`src/rtl/spm_test_master_pkg.sv`:
```
// Shared widths and FSM encoding for the SPM write/read-back tester.
// Pure declarations: no logic, no latency, no flow control.
package spm_test_master_pkg;

  localparam int SPM_WORDS = 64;
  localparam int DATA_W    = 32;
  localparam int ADDR_W    = 8;
  localparam int BE_W      = 4;
  localparam int BYTE_W    = 8;
  localparam int IDX_W     = 6;
  localparam int CNT_W     = 7;

  typedef enum logic [1:0] {
    ST_IDLE  = 2'd0,
    ST_WRITE = 2'd1,
    ST_READ  = 2'd2,
    ST_DONE  = 2'd3
  } state_e;

endpackage

```
`src/rtl/spm_pattern_gen.sv`:
```
// Seed XOR word index replicated into every byte lane; combinational, zero latency.
// No flow control: the output tracks seed_i/idx_i within the same cycle.
module spm_pattern_gen
  import spm_test_master_pkg::*;
(
  input  logic [DATA_W-1:0] seed_i,
  input  logic [IDX_W-1:0]  idx_i,
  output logic [DATA_W-1:0] data_o
);

  logic [BYTE_W-1:0] idx_byte;

  assign idx_byte = {{(BYTE_W - IDX_W){1'b0}}, idx_i};
  assign data_o   = seed_i ^ {4{idx_byte}};

endmodule

```
`src/rtl/spm_test_master.sv`:
```
// Writes a seeded pattern to all SPM words, reads it back and counts mismatches.
// Run takes 129 cycles after start; start while busy is ignored, abort returns to IDLE.
module spm_test_master
  import spm_test_master_pkg::*;
#(
  parameter int WORDS = SPM_WORDS
) (
  input  logic              clk,
  input  logic              reset,
  input  logic              io_start,
  input  logic              io_abort,
  input  logic [DATA_W-1:0] io_seed,
  output logic [DATA_W-1:0] io_M_Data,
  output logic [ADDR_W-1:0] io_M_Addr,
  output logic [BE_W-1:0]   io_M_ByteEn,
  output logic              io_M_We,
  input  logic [DATA_W-1:0] io_S_Data,
  output logic              io_busy,
  output logic              io_done,
  output logic              io_pass,
  output logic [CNT_W-1:0]  io_errCount,
  output logic [ADDR_W-1:0] io_firstErrAddr
);

  state_e             state_q, state_d;
  logic [IDX_W-1:0]   idx_q, idx_d;
  logic [DATA_W-1:0]  seed_q, seed_d;
  logic [CNT_W-1:0]   err_q, err_d;
  logic [ADDR_W-1:0]  first_q, first_d;
  logic               pass_q, pass_d;

  logic [DATA_W-1:0]  pat;
  logic [ADDR_W-1:0]  word_addr;
  logic               last_word;
  logic               mismatch;

  spm_pattern_gen u_pattern_gen (
    .seed_i (seed_q),
    .idx_i  (idx_q),
    .data_o (pat)
  );

  assign word_addr = {idx_q, 2'b00};
  assign last_word = (idx_q == IDX_W'(WORDS - 1));
  assign mismatch  = (state_q == ST_READ) && (io_S_Data != pat);

  always_ff @(posedge clk or posedge reset) begin
    if (reset) begin
      state_q <= ST_IDLE;
    end else begin
      state_q <= state_d;
    end
  end

  always_comb begin
    state_d = state_q;
    case (state_q)
      ST_IDLE:  if (io_start) state_d = ST_WRITE;
      ST_WRITE: begin
        if (io_abort)       state_d = ST_IDLE;
        else if (last_word) state_d = ST_READ;
      end
      ST_READ: begin
        if (io_abort)       state_d = ST_IDLE;
        else if (last_word) state_d = ST_DONE;
      end
      ST_DONE:  state_d = ST_IDLE;
      default:  state_d = ST_IDLE;
    endcase
  end

  always_comb begin
    io_M_Data   = '0;
    io_M_Addr   = '0;
    io_M_ByteEn = '0;
    io_M_We     = 1'b0;
    io_busy     = 1'b0;
    io_done     = 1'b0;
    case (state_q)
      ST_WRITE: begin
        io_M_Data   = pat;
        io_M_Addr   = word_addr;
        io_M_ByteEn = '1;
        io_M_We     = 1'b1;
        io_busy     = 1'b1;
      end
      ST_READ: begin
        io_M_Addr = word_addr;
        io_busy   = 1'b1;
      end
      ST_DONE:  io_done = 1'b1;
      default: ;
    endcase
  end

  // Result registers hold across IDLE/DONE and are only cleared by an accepted start.
  always_comb begin
    idx_d   = idx_q;
    seed_d  = seed_q;
    err_d   = err_q;
    first_d = first_q;
    pass_d  = pass_q;
    case (state_q)
      ST_IDLE: begin
        if (io_start) begin
          seed_d  = io_seed;
          idx_d   = '0;
          err_d   = '0;
          first_d = '0;
          pass_d  = 1'b0;
        end
      end
      ST_WRITE: begin
        idx_d = io_abort ? '0 : idx_q + 1'b1;
      end
      ST_READ: begin
        idx_d = io_abort ? '0 : idx_q + 1'b1;
        if (mismatch) begin
          if (err_q != CNT_W'(WORDS)) err_d = err_q + 1'b1;
          if (err_q == '0)            first_d = word_addr;
        end
        if (last_word && !io_abort) pass_d = (err_q == '0) && !mismatch;
      end
      default: ;
    endcase
  end

  always_ff @(posedge clk or posedge reset) begin
    if (reset) begin
      idx_q   <= '0;
      seed_q  <= '0;
      err_q   <= '0;
      first_q <= '0;
      pass_q  <= 1'b0;
    end else begin
      idx_q   <= idx_d;
      seed_q  <= seed_d;
      err_q   <= err_d;
      first_q <= first_d;
      pass_q  <= pass_d;
    end
  end

  assign io_pass         = pass_q;
  assign io_errCount     = err_q;
  assign io_firstErrAddr = first_q;

endmodule

```
`config.mk`:
```
export PLATFORM = asap7
export DESIGN_NAME = spm_test_master
export DESIGN_NICKNAME = d
export VERILOG_FILES = /design/src/rtl/spm_test_master_pkg.sv /design/src/rtl/spm_pattern_gen.sv /design/src/rtl/spm_test_master.sv
export SDC_FILE = /design/constraint.sdc
export NUM_CORES = 1
export LEC_CHECK = 0
export BUFFER_PORTS_ARGS = -buffer_cell BUFx4_ASAP7_75t_R
export CORE_MARGIN = 1
export CORE_UTILIZATION = 30
export CORNER = TC
export CTS_CLUSTER_DIAMETER = 30
export DETAILED_ROUTE_END_ITERATION = 16
export GPL_TIMING_DRIVEN = 1
export SLEW_MARGIN = 20
export SYNTH_ARGS = -nofsm -noshare
export SYNTH_HDL_FRONTEND = slang
export SYNTH_SLANG_ARGS = --single-unit
```
`constraint.sdc`:
```
# times in ps, capacitances in fF
create_clock -name clk -period 323 [get_ports clk]
set_input_delay 16.15 -clock clk [delete_from_list [all_inputs] [get_ports clk]]
set_output_delay 16.15 -clock clk [all_outputs]
set_load 2 [all_outputs]
```
==> impl_metrics.csv, run 1 <==
group,metric,value,unit
run_status,outcome,"complete, but fails checks",
run_status,violations,"setup timing",
synth,synth-async-reset-ratio,100.0,%
final_layout,nets,796,
power,power_leakage,73.95,nW
detailed_routing,drt-wirelength-per-cell,1.960,um
final_layout,diodes,0,
worst_setup_path,crit_family,"simple AND/OR/NAND/NOR gates",
worst_setup_path,crit_cells,8,
global_routing,grt_max_degree,53,
final_layout,multiInputGateArea,33.32,um^2
final_layout,drive_above_1_share,55.42,%
place,gp_congestion,0.5705,
clocking,clk_latency,62,ps
sta,slew_headroom,46.73,%
worst_setup_path,rrSetupSlack,-24,ps
synth,synthTopCellsByArea,"DFFASRHQNx1 35%, OA21x2 7.6%, NAND2x1 7.2%, XOR2x2 5.5%, NOR2x1 5.3%",
synth,yosys-top-cells-count,"54 x DFFASRHQNx1, 48 x NAND2x1, 43 x OA21x2",
place,placed_area,80.48,um^2
worst_setup_path,arrival,390,ps
global_routing,gr-usage-m2,18.67,%
synth,ys.flop_type,"DFFASRHQNx1",
place,numPortBuffers,126,
synth,ys_seq_area_share,35.34,%
place,hpwlAfterDp,1331,um
detailed_routing,drc,0,
global_routing,m4_usage,2.376,%
sta,fin_ws,-24.11,ps
detailed_routing,route.vias.total,5086,
global_routing,top_usage_layer,"M2",
final_layout,fin_area,87.44,um^2
clocking,tritoncts,"done",
worst_setup_path,path_cells,"BUFx6f > XNOR2x2 > XOR2x1 > AND5x1 > AND4x1 > AND4x2 > AOI211x1 > OAI22x1",
synth,syn_area_per_cell,0.1382,um^2
run,maxCapViolations,0,
synth,syn_inst,419,
synth,netlist_area,57.93,um^2
power,finalPower,0.7758,mW
synth,synth_top_area_share,35.34,%
worst_setup_path,cp_max_fo,6,
final_layout,fillCellCount,997,
die,dieArea,252.7,um^2
die,num_rows,51,
clocking,clockRootBuffer,"BUFx4",
synth,ys_ff_latch,54,
sta,holdWs,7.696,ps
die,num_io_pins,131,
detailed_routing,wl,1629,um
sta,slew_viol_final,0,
worst_setup_path,r2r_start,"idx_q[1]",
synth,yosys_warnings,1,
sta,setup_tns,-280.9,ps
global_routing,grt.overflow.total,0,
worst_setup_path,crit_end,"io_firstErrAddr[5]",
worst_setup_path,critPathLaunch,"idx_q[1]",
clocking,ctsLongestPathBuffers,2,
sta,min_period_over_period,107.5,%
final_layout,finalNonFillerCells,831,
global_routing,grt_util_m3,15.07,%
worst_setup_path,slowest_stage,"DFFASRHQNx1",
power,ir_drop,2.640,mV
detailed_routing,ant_nets,0,
synth,ys_types,35,
detailed_routing,drt_iter0_drc,109,
synth,yosys.area.top_type,"DFFASRHQNx1",
synth,yosysMostFrequentCell,"DFFASRHQNx1",
sta,rsz0062_at_grt,"true",
clocking,clk_pin_slew_worst_paths,33,ps
clocking,cts_sinks,54,
sta,fmax,2881,MHz
place,placedCellCount,748,
worst_setup_path,cp_num_buf_inv,1,
power,p_per_area,8873,nW/um^2
worst_setup_path,start_kind,"register",
sta,worstMarginPinSlew,170.5,ps
die,core-area,190.4,um^2
worst_setup_path,critPathMaxStageDelay,70,ps
detailed_routing,vias_per_cell,6.120,
die,fp.dieH,15.90,um
worst_setup_path,worst_r2r_path_depth,8,
global_routing,grt_pass1_wl,2514,um
worst_setup_path,end_kind,"register",
sta,setup_viol,14,
die,start_util,30.43,%
worst_setup_path,critical_path_class,"reg -> reg",
detailed_routing,drt-pass1-iter-count,3,
sta,layout_min_cycle_time,347.1,ps
sta,hold_violations,0,
worst_setup_path,r2r-end,"io_firstErrAddr[5]",
worst_setup_path,crit_required,366,ps
global_routing,grt_pass1_vias,4969,
clocking,cts_buffers,5,
hold_path,hp-class,"in -> async",
final_layout,area.growth.synth_to_final,50.94,%
global_routing,track_usage,8.003,%
die,die_w,15.90,um
final_layout,layout.area.seq,20.47,um^2
sta,finalClockSkew,4.383,ps
clocking,htree_levels,2,
[flip-flops by register name, indices dropped and copies added, names as in the netlist]
name,count
seed_q,32
io_errCount,7
idx_q,6
io_firstErrAddr,6
state_q,2
io_pass,1
[report_power, final]
group / switching [mW] / internal [mW] / total (mW)
sequential: 0.0262 / 0.187 / 0.213
combinational: 0.192 / 0.262 / 0.455
clock: 0.0736 / 0.0341 / 0.108
total: 0.292 / 0.483 / 0.776
[worst min-delay path by stage]
stage / to / start
6_report: io_firstErrAddr[5] / reset
5_1_grt: seed_q[11] / io_seed[11]
4_1_cts: seed_q[31] / io_seed[31]
3_5_place_dp: state_q[1] / io_abort
2_1_floorplan: state_q[1] / io_abort
3_3_place_gp: state_q[1] / io_abort
[layer usage]
metal | wire, um | vias to the layer above | part of all wire, %
M7 | 0 | - | 0
M6 | 0 | 0 | 0
M5 | 97 | 0 | 6.0
M4 | 156 | 87 | 9.6
M3 | 746 | 318 | 46
M2 | 628 | 2731 | 39
M1 | - | 1950 | -
[cells by family (layout without fill, tap and decap cells)]
| logic type | count (synthesis) | in the layout | synth area share [%] |
|---|---|---|---|
| AND/OR/NAND/NOR | 155 | 155 | 25.40 |
| AO/OA/AOI/OAI | 94 | 94 | 19.08 |
| buffers and inverters | 68 | 322 | 7.123 |
| flip-flops | 54 | 54 | 35.34 |
| XOR/XNOR | 46 | 46 | 12.91 |
| other | 2 | 58 | 0.1510 |
[worst register-to-register path, stage delays in order, from the launching register on]
cell and delay [ps]:
DFFASRHQNx1 70, BUFx6f 28, XNOR2x2 35, XOR2x1 21
AND5x1 40, AND4x1 31, AND4x2 43, AOI211x1 36
OAI22x1 24
[metrics by stage]
| stage | setup WS [ps] | util (%) |
|---|---|---|
| final | -24.11 | 45.93 |
| after global routing | -36.63 | 45.93 |
| after CTS | -24.48 | 45.76 |
| after detailed placement | -22.49 | 42.28 |
| after global placement | -20.16 | 42.28 |
| after floorplan | -14.89 | - |
[layout make-up]
| type | instances | share of cell area (%) |
|---|---|---|
| repair buffers | 273 | 28.91 |
| well taps | 102 | 3.402 |
| inverters | 41 | 2.118 |
| clock inverters | 3 | 0.5669 |
| tie cells | 58 | 2.901 |
| clock buffers | 5 | 0.5836 |
| multi-input cells | 295 | 38.10 |
| flip-flops and latches | 54 | 23.41 |
[repair_timing]
item,in CTS,in global routing
gates resized for setup,6,7
setup buffers,6,1
hold buffers,68,0
setup endpoints to repair,47,28
hold endpoints to repair,67,0
pin swaps,9,7
[cells in the final DEF, fill, tap and decap left out, types with 2 or more instances in the layout]
| cell | count |
|---|---|
| AND5x2 | 3 |
| AND5x1 | 5 |
| BUFx6f | 8 |
| AND2x2 | 14 |
| OA21x2 | 43 |
| OA211x2 | 2 |
| XOR2x1 | 4 |
| OR5x1 | 2 |
| BUFx2 | 68 |
| AO32x1 | 5 |
| OR2x2 | 11 |
| AO22x1 | 3 |
| BUFx4 | 131 |
| OA22x2 | 4 |
| OAI21x1 | 3 |
| INVx2 | 4 |
| BUFx3 | 70 |
| AND4x1 | 5 |
| AOI211x1 | 3 |
| AO221x1 | 7 |
| NOR3x1 | 2 |
| AND3x1 | 17 |
| OAI22x1 | 9 |
| DFFASRHQNx1 | 54 |
| TIELOx1 | 4 |
| XOR2x2 | 20 |
| XNOR2x2 | 19 |
| AOI22x1 | 6 |
| OR3x1 | 9 |
| INVx1 | 37 |
| NAND2x1 | 48 |
| NOR2x1 | 35 |
| AO21x1 | 9 |
| TIEHIx1 | 54 |
| XNOR2x1 | 3 |
No activity file was read; power rests on OpenSTA's default activity.
==> inputs of run 2 (changes only) <==
==> constraint.sdc (replaced) <==
# times in ps, capacitances in fF
create_clock -name clk -period 323 [get_ports clk]
set_input_delay 96.9 -clock clk [delete_from_list [all_inputs] [get_ports clk]]
set_output_delay 96.9 -clock clk [all_outputs]
set_load 2 [all_outputs]
==> run 2 against run 1 <==
  * The run still ends with setup timing unresolved
  * Via count down 1.4%
  * Setup slack got worse by 7.7 ps
  * Combinational power increased by 5.1%
  * Total power up 1.8%
  * Clock-buffer cell count grew 1
  * Final cell count is 4.2% lower
  * Global-route usage is 0.15 points higher
  * Largest power group unchanged
  * Highest routed layer unchanged
==> impl_metrics.csv, run 2 (same netlist as run 1, synthesis figures left out) <==
group,metric,value,unit
worst_setup_path,critPathMaxStageDelay,73,ps
global_routing,grt_pass1_wl,2514,um
sta,setup_viol,59,
worst_setup_path,arrival,258,ps
place,gp_congestion,0.5799,
final_layout,final_cell_mix,"104 x BUFx4, 99 x BUFx3, 54 x DFFASRHQNx1, 54 x TIEHIx1, 46 x NAND2x1",
run_status,violations,"setup timing",
place,placed_area,81.36,um^2
sta,hold_violations,0,
clocking,ctsLongestPathBuffers,2,
worst_setup_path,end_kind,"output port",
global_routing,track_usage,8.153,%
clocking,tritoncts,"done",
sta,finalClockSkew,4.474,ps
detailed_routing,drt-pass1-iter-count,4,
place,hpwlAfterDp,1354,um
global_routing,grt_pass1_vias,4837,
sta,min_period_over_period,109.8,%
global_routing,grt_max_degree,35,
run_status,outcome,"complete, but fails checks",
detailed_routing,dr_wl_m3,781,um
clocking,cts_sinks,54,
die,num_rows,51,
global_routing,grt_util_m3,15.99,%
power,ir_drop,2.800,mV
sta,slew_headroom,68.11,%
sta,rsz0062_at_grt,"true",
sta,holdWs,50.05,ps
final_layout,fin_area,87.14,um^2
place,numPortBuffers,126,
final_layout,diodes,0,
die,dieArea,252.7,um^2
clocking,clockRootBuffer,"BUFx4",
worst_setup_path,cp_max_fo,13,
hold_path,hp-class,"in -> reg",
detailed_routing,route.vias.total,5015,
run,maxCapViolations,0,
global_routing,top_usage_layer,"M2",
die,die_w,15.90,um
global_routing,grt.overflow.total,0,
sta,layout_min_cycle_time,354.8,ps
sta,worstMarginPinSlew,102.1,ps
clocking,htree_levels,2,
detailed_routing,wl,1677,um
clocking,cts_buffers,5,
final_layout,final_common_cell,"BUFx4",
die,start_util,30.43,%
global_routing,gr-usage-m2,17.58,%
detailed_routing,drt-wirelength-per-cell,2.107,um
clocking,clk_latency,61,ps
worst_setup_path,start_kind,"register",
detailed_routing,wl_m2,626,um
clocking,clk_pin_slew_worst_paths,30,ps
worst_setup_path,crit_required,226,ps
final_layout,nets,762,
worst_setup_path,slowest_stage,"DFFASRHQNx1",
final_layout,area.growth.synth_to_final,50.44,%
sta,slew_viol_final,0,
detailed_routing,ant_nets,0,
detailed_routing,m4WireLength,147,um
global_routing,m4_usage,2.519,%
die,core-area,190.4,um^2
die,fp.dieH,15.90,um
final_layout,largest_reg_flops,32,
die,num_io_pins,131,
detailed_routing,vias_per_cell,6.300,
final_layout,fillCellCount,976,
clocking,hold_buffers,0,
detailed_routing,drc,0,
worst_setup_path,critical_path_class,"reg -> out",
power,p_per_area,9060,nW/um^2
final_layout,drive_above_1_share,54.47,%
detailed_routing,drt_iter0_drc,70,
sta,fin_ws,-31.80,ps
power,power_leakage,78.02,nW
sta,fmax,2819,MHz
worst_setup_path,path_cells,"INVx2 > NAND2x2 > BUFx12f > NOR2x1 > BUFx4",
final_layout,top_register,"seed_q",
run 2: cell count changes in the layout (fill, tap and decap cells not counted), moves of 15 or more:
cell,change
BUFx2,-67
BUFx6f,+15
BUFx4f,+16
BUFx4,-27
BUFx3,+29
run 2: worst max-delay path, delay by kind of cell, from the launching register on:
kind | cells | cell delay [ps]
buffers and inverters | 3 | 75
DFF | 1 | 73
and+or+nand+nor | 2 | 43
run 2: timing repair:
action,in CTS,in global routing
cloned,1,0
setup buffers,25,6
endpoints found under the setup margin,58,59
pin swaps,27,8
resized for setup,57,25
run 2: routing by layer:
layer | up-vias | share of wire [%]
M1 | 1884 | -
M5 | 0 | 7.2
M3 | 304 | 47
M6 | 0 | 0
M4 | 92 | 8.8
M7 | - | 0
M2 | 2735 | 37
run 2: cell type report:
cell class	instances	area, um^2	share of cell area, %
repair buffers	239	24.51	28.12
well taps	102	2.974	3.413
multi-input cells	295	34.03	39.05
inverters	41	1.954	2.242
flip-flops and latches	54	20.47	23.49
clock buffers	6	0.5832	0.6692
tie cells	58	2.537	2.911
clock inverters	1	0.08748	0.1004
run 2: final timing paths:
kind                                    start            endpoint  slack, ps  cells after the start
max                                state_q[0]       io_M_Data[13]        -32                      5
min in group asynchronous               reset      io_errCount[4]         58                      2
max reg2reg                          idx_q[0]  io_firstErrAddr[7]        -30                      8
max in group asynchronous               reset           seed_q[8]        182                      3
min                                  io_abort          state_q[1]         50                      2
min reg2reg                io_firstErrAddr[3]  io_firstErrAddr[3]         56                      1
run 2: per-stage QoR:
| step | worst slack, ps | setup TNS [ps] | cells | total power [mW] | util [%] |
|---|---|---|---|---|---|
| floorplan | -25.65 | -260.3 | 475 | 0.4777 | - |
| global placement | -57.20 | -728.1 | 758 | 0.6463 | 42.74 |
| detailed placement | -60.79 | -767.0 | 758 | 0.6488 | 42.74 |
| CTS | -33.11 | -1433 | 791 | 0.7775 | 45.14 |
| global route | -42.01 | -1956 | 796 | 0.8153 | 45.78 |
| finish | -31.80 | -1399 | 796 | 0.7896 | 45.78 |
run 2: power by group:
part / internal (mW) / leakage, nW / switching, mW
Combinational: 0.275 / 68.1 / 0.202
Sequential: 0.187 / 9.19 / 0.0258
Clock: 0.0330 / 0.767 / 0.0658
==> inputs of run 3 (changes only) <==
--- a/config.mk
+++ b/config.mk
@@ -11,8 +11,9 @@
 export CORNER = TC
 export CTS_CLUSTER_DIAMETER = 30
 export DETAILED_ROUTE_END_ITERATION = 16
-export GPL_TIMING_DRIVEN = 1
+export GPL_TIMING_DRIVEN = 0
 export SLEW_MARGIN = 20
 export SYNTH_ARGS = -nofsm -noshare
 export SYNTH_HDL_FRONTEND = slang
 export SYNTH_SLANG_ARGS = --single-unit
+export TNS_END_PERCENT = 10
==> run 3 against run 2 <==
  * The run still ends with setup timing unresolved
  * Die area did not move
  * Clock-buffer cell count is the same
  * Clock skew hardly changed
  * Non-clock buffer count fell by 57
  * Final cell count shrank 7.0%
  * Largest cell class unchanged
  * Via count down 4.1%
==> impl_metrics.csv, run 3 (same netlist as run 1, synthesis figures left out) <==
group,metric,value,unit
detailed_routing,ant_nets,0,
die,num_io_pins,131,
global_routing,track_usage,8.003,%
worst_setup_path,crit_required,365,ps
sta,min_period_over_period,110.4,%
sta,rsz0062_at_grt,"true",
worst_setup_path,end_kind,"register",
sta,fin_ws,-33.55,ps
worst_setup_path,rrSetupSlack,-34,ps
detailed_routing,drt-wirelength-per-cell,2.261,um
worst_setup_path,worst_r2r_path_depth,8,
die,start_util,30.43,%
sta,finalClockSkew,4.452,ps
sta,setup_viol,59,
detailed_routing,wl,1673,um
final_layout,nets,705,
place,numPortBuffers,126,
global_routing,grt.overflow.total,0,
sta,slew_viol_final,0,
clocking,hold_buffers,0,
final_layout,top_register,"seed_q",
global_routing,grt_max_degree,25,
clocking,htree_levels,2,
power,finalPower,0.7377,mW
place,gp_congestion,0.5660,
worst_setup_path,arrival,398,ps
sta,layout_min_cycle_time,356.5,ps
sta,fmax,2805,MHz
detailed_routing,drt-pass1-iter-count,2,
power,ir_drop,2.618,mV
run,maxCapViolations,0,
sta,setup_tns,-1472,ps
global_routing,grt_pass1_wl,2449,um
sta,hold_violations,0,
detailed_routing,drc,0,
clocking,ctsLongestPathBuffers,2,
worst_setup_path,slowest_stage,"DFFASRHQNx1",
die,die_w,15.90,um
final_layout,drive_above_1_share,49.84,%
clocking,clk_pin_slew_worst_paths,32,ps
final_layout,area.growth.synth_to_final,41.15,%
run_status,outcome,"complete, but fails checks",
global_routing,grt_pass1_vias,4582,
hold_path,min_delay_path_depth,2,
die,core-area,190.4,um^2
clocking,clockRootBuffer,"BUFx4",
power,power_leakage,69.51,nW
die,fp.dieH,15.90,um
clocking,tritoncts,"done",
die,dieArea,252.7,um^2
clocking,cts_sinks,54,
power,p_per_area,9022,nW/um^2
sta,slew_headroom,65.55,%
clocking,cts_buffers,5,
worst_setup_path,critPathMaxStageDelay,64,ps
final_layout,largest_reg_flops,32,
worst_setup_path,path_cells,"BUFx6f > XNOR2x2 > AOI22x1 > AND5x1 > AND4x1 > AND4x2 > AOI211x1 > OAI22x1",
sta,worstMarginPinSlew,110.2,ps
run_status,violations,"setup timing",
place,hpwlAfterDp,1352,um
final_layout,utilization,42.95,%
final_layout,final_common_cell,"BUFx4",
detailed_routing,route.vias.total,4810,
detailed_routing,drt_iter0_drc,130,
final_layout,final_cell_mix,"108 x BUFx4, 54 x DFFASRHQNx1, 54 x TIEHIx1, 46 x NAND2x1, 43 x OA21x2",
worst_setup_path,start_kind,"register",
worst_setup_path,cp_max_fo,9,
worst_setup_path,critical_path_class,"reg -> reg",
detailed_routing,vias_per_cell,6.500,
clocking,clk_latency,61,ps
hold_path,hp-class,"in -> reg",
final_layout,diodes,0,
die,num_rows,51,
==> run 3: cell types whose count changed in the layout (fill, tap and decap cells not counted), moves of 2 or more <==
cell	previous run	this run
BUFx3	99	26
BUFx2	1	18
BUFx6f	23	16
BUFx4	104	108
NOR2x1	30	34
NOR2x2	5	1
BUFx10	0	2
BUFx12f	2	0
INVx3	0	2
==> run 3: worst max-delay path: cells and delay by family (launching register included) <==
kind | cells | cell delay [ps]
simple gates | 3 | 116
compound gates | 3 | 82
flops | 1 | 64
xor+xnor | 1 | 44
buf+inv | 1 | 26
==> run 3: timing repair <==
action                                 4_1_cts  5_1_grt
endpoints found under the hold margin        0        0
setup buffers                               25        2
setup endpoints to repair                   59       59
pin swaps                                   17        6
gates resized for setup                     56        1
gates cloned                                 1        0
==> run 3: worst paths after layout <==
kind | from | to
setup reg to reg | idx_q[4] | io_firstErrAddr[6]
setup / recovery | idx_q[4] | io_firstErrAddr[6]
max in group asynchronous | reset | seed_q[8]
hold / removal | io_abort | state_q[1]
hold reg to reg | io_firstErrAddr[5] | io_firstErrAddr[5]
min in group asynchronous | reset | io_errCount[3]
==> run 3: metrics by stage <==
step / cells / area (um^2) / worst slack, ps / hold WS, ps
CTS: 738 / 81.58 / -32.28 / 49.07
finish: 740 / 81.76 / -33.55 / 50.25
global route: 740 / 81.76 / -39.51 / 47.24
floorplan: 475 / 60.38 / -25.65 / 54.01
global placement: 703 / 76.21 / -67.79 / 56.56
detailed placement: 705 / 76.75 / -67.94 / 57.13
==> run 3: routing by layer <==
layer / track usage (%) / vias to the layer above / wire length, um
M4: 2.757 / 85 / 154
M2: 17.60 / 2651 / 627
M3: 15.68 / 303 / 784
M5: 3.175 / 0 / 107
M1: - / 1771 / -
M6: 0 / 0 / 0
M7: 0 / - / 0
==> run 3: final cells by class <==
cell class | count | area, um^2
clock buffers | 6 | 0.7144
fillers | 1023 | 108.6
inverters | 41 | 1.925
flip-flops and latches | 54 | 20.47
multi-input cells | 295 | 34.02
plain buffers | 26 | 2.435
repair buffers | 156 | 16.50
well taps | 102 | 2.974
clock inverters | 2 | 0.1895
tie cells | 58 | 2.537
==> run 3: where the power goes <==
part	switching (mW)	leakage, nW	internal, mW
Combinational	0.180	59.2	0.222
Clock	0.0698	1.13	0.0449
Sequential	0.0332	9.19	0.187
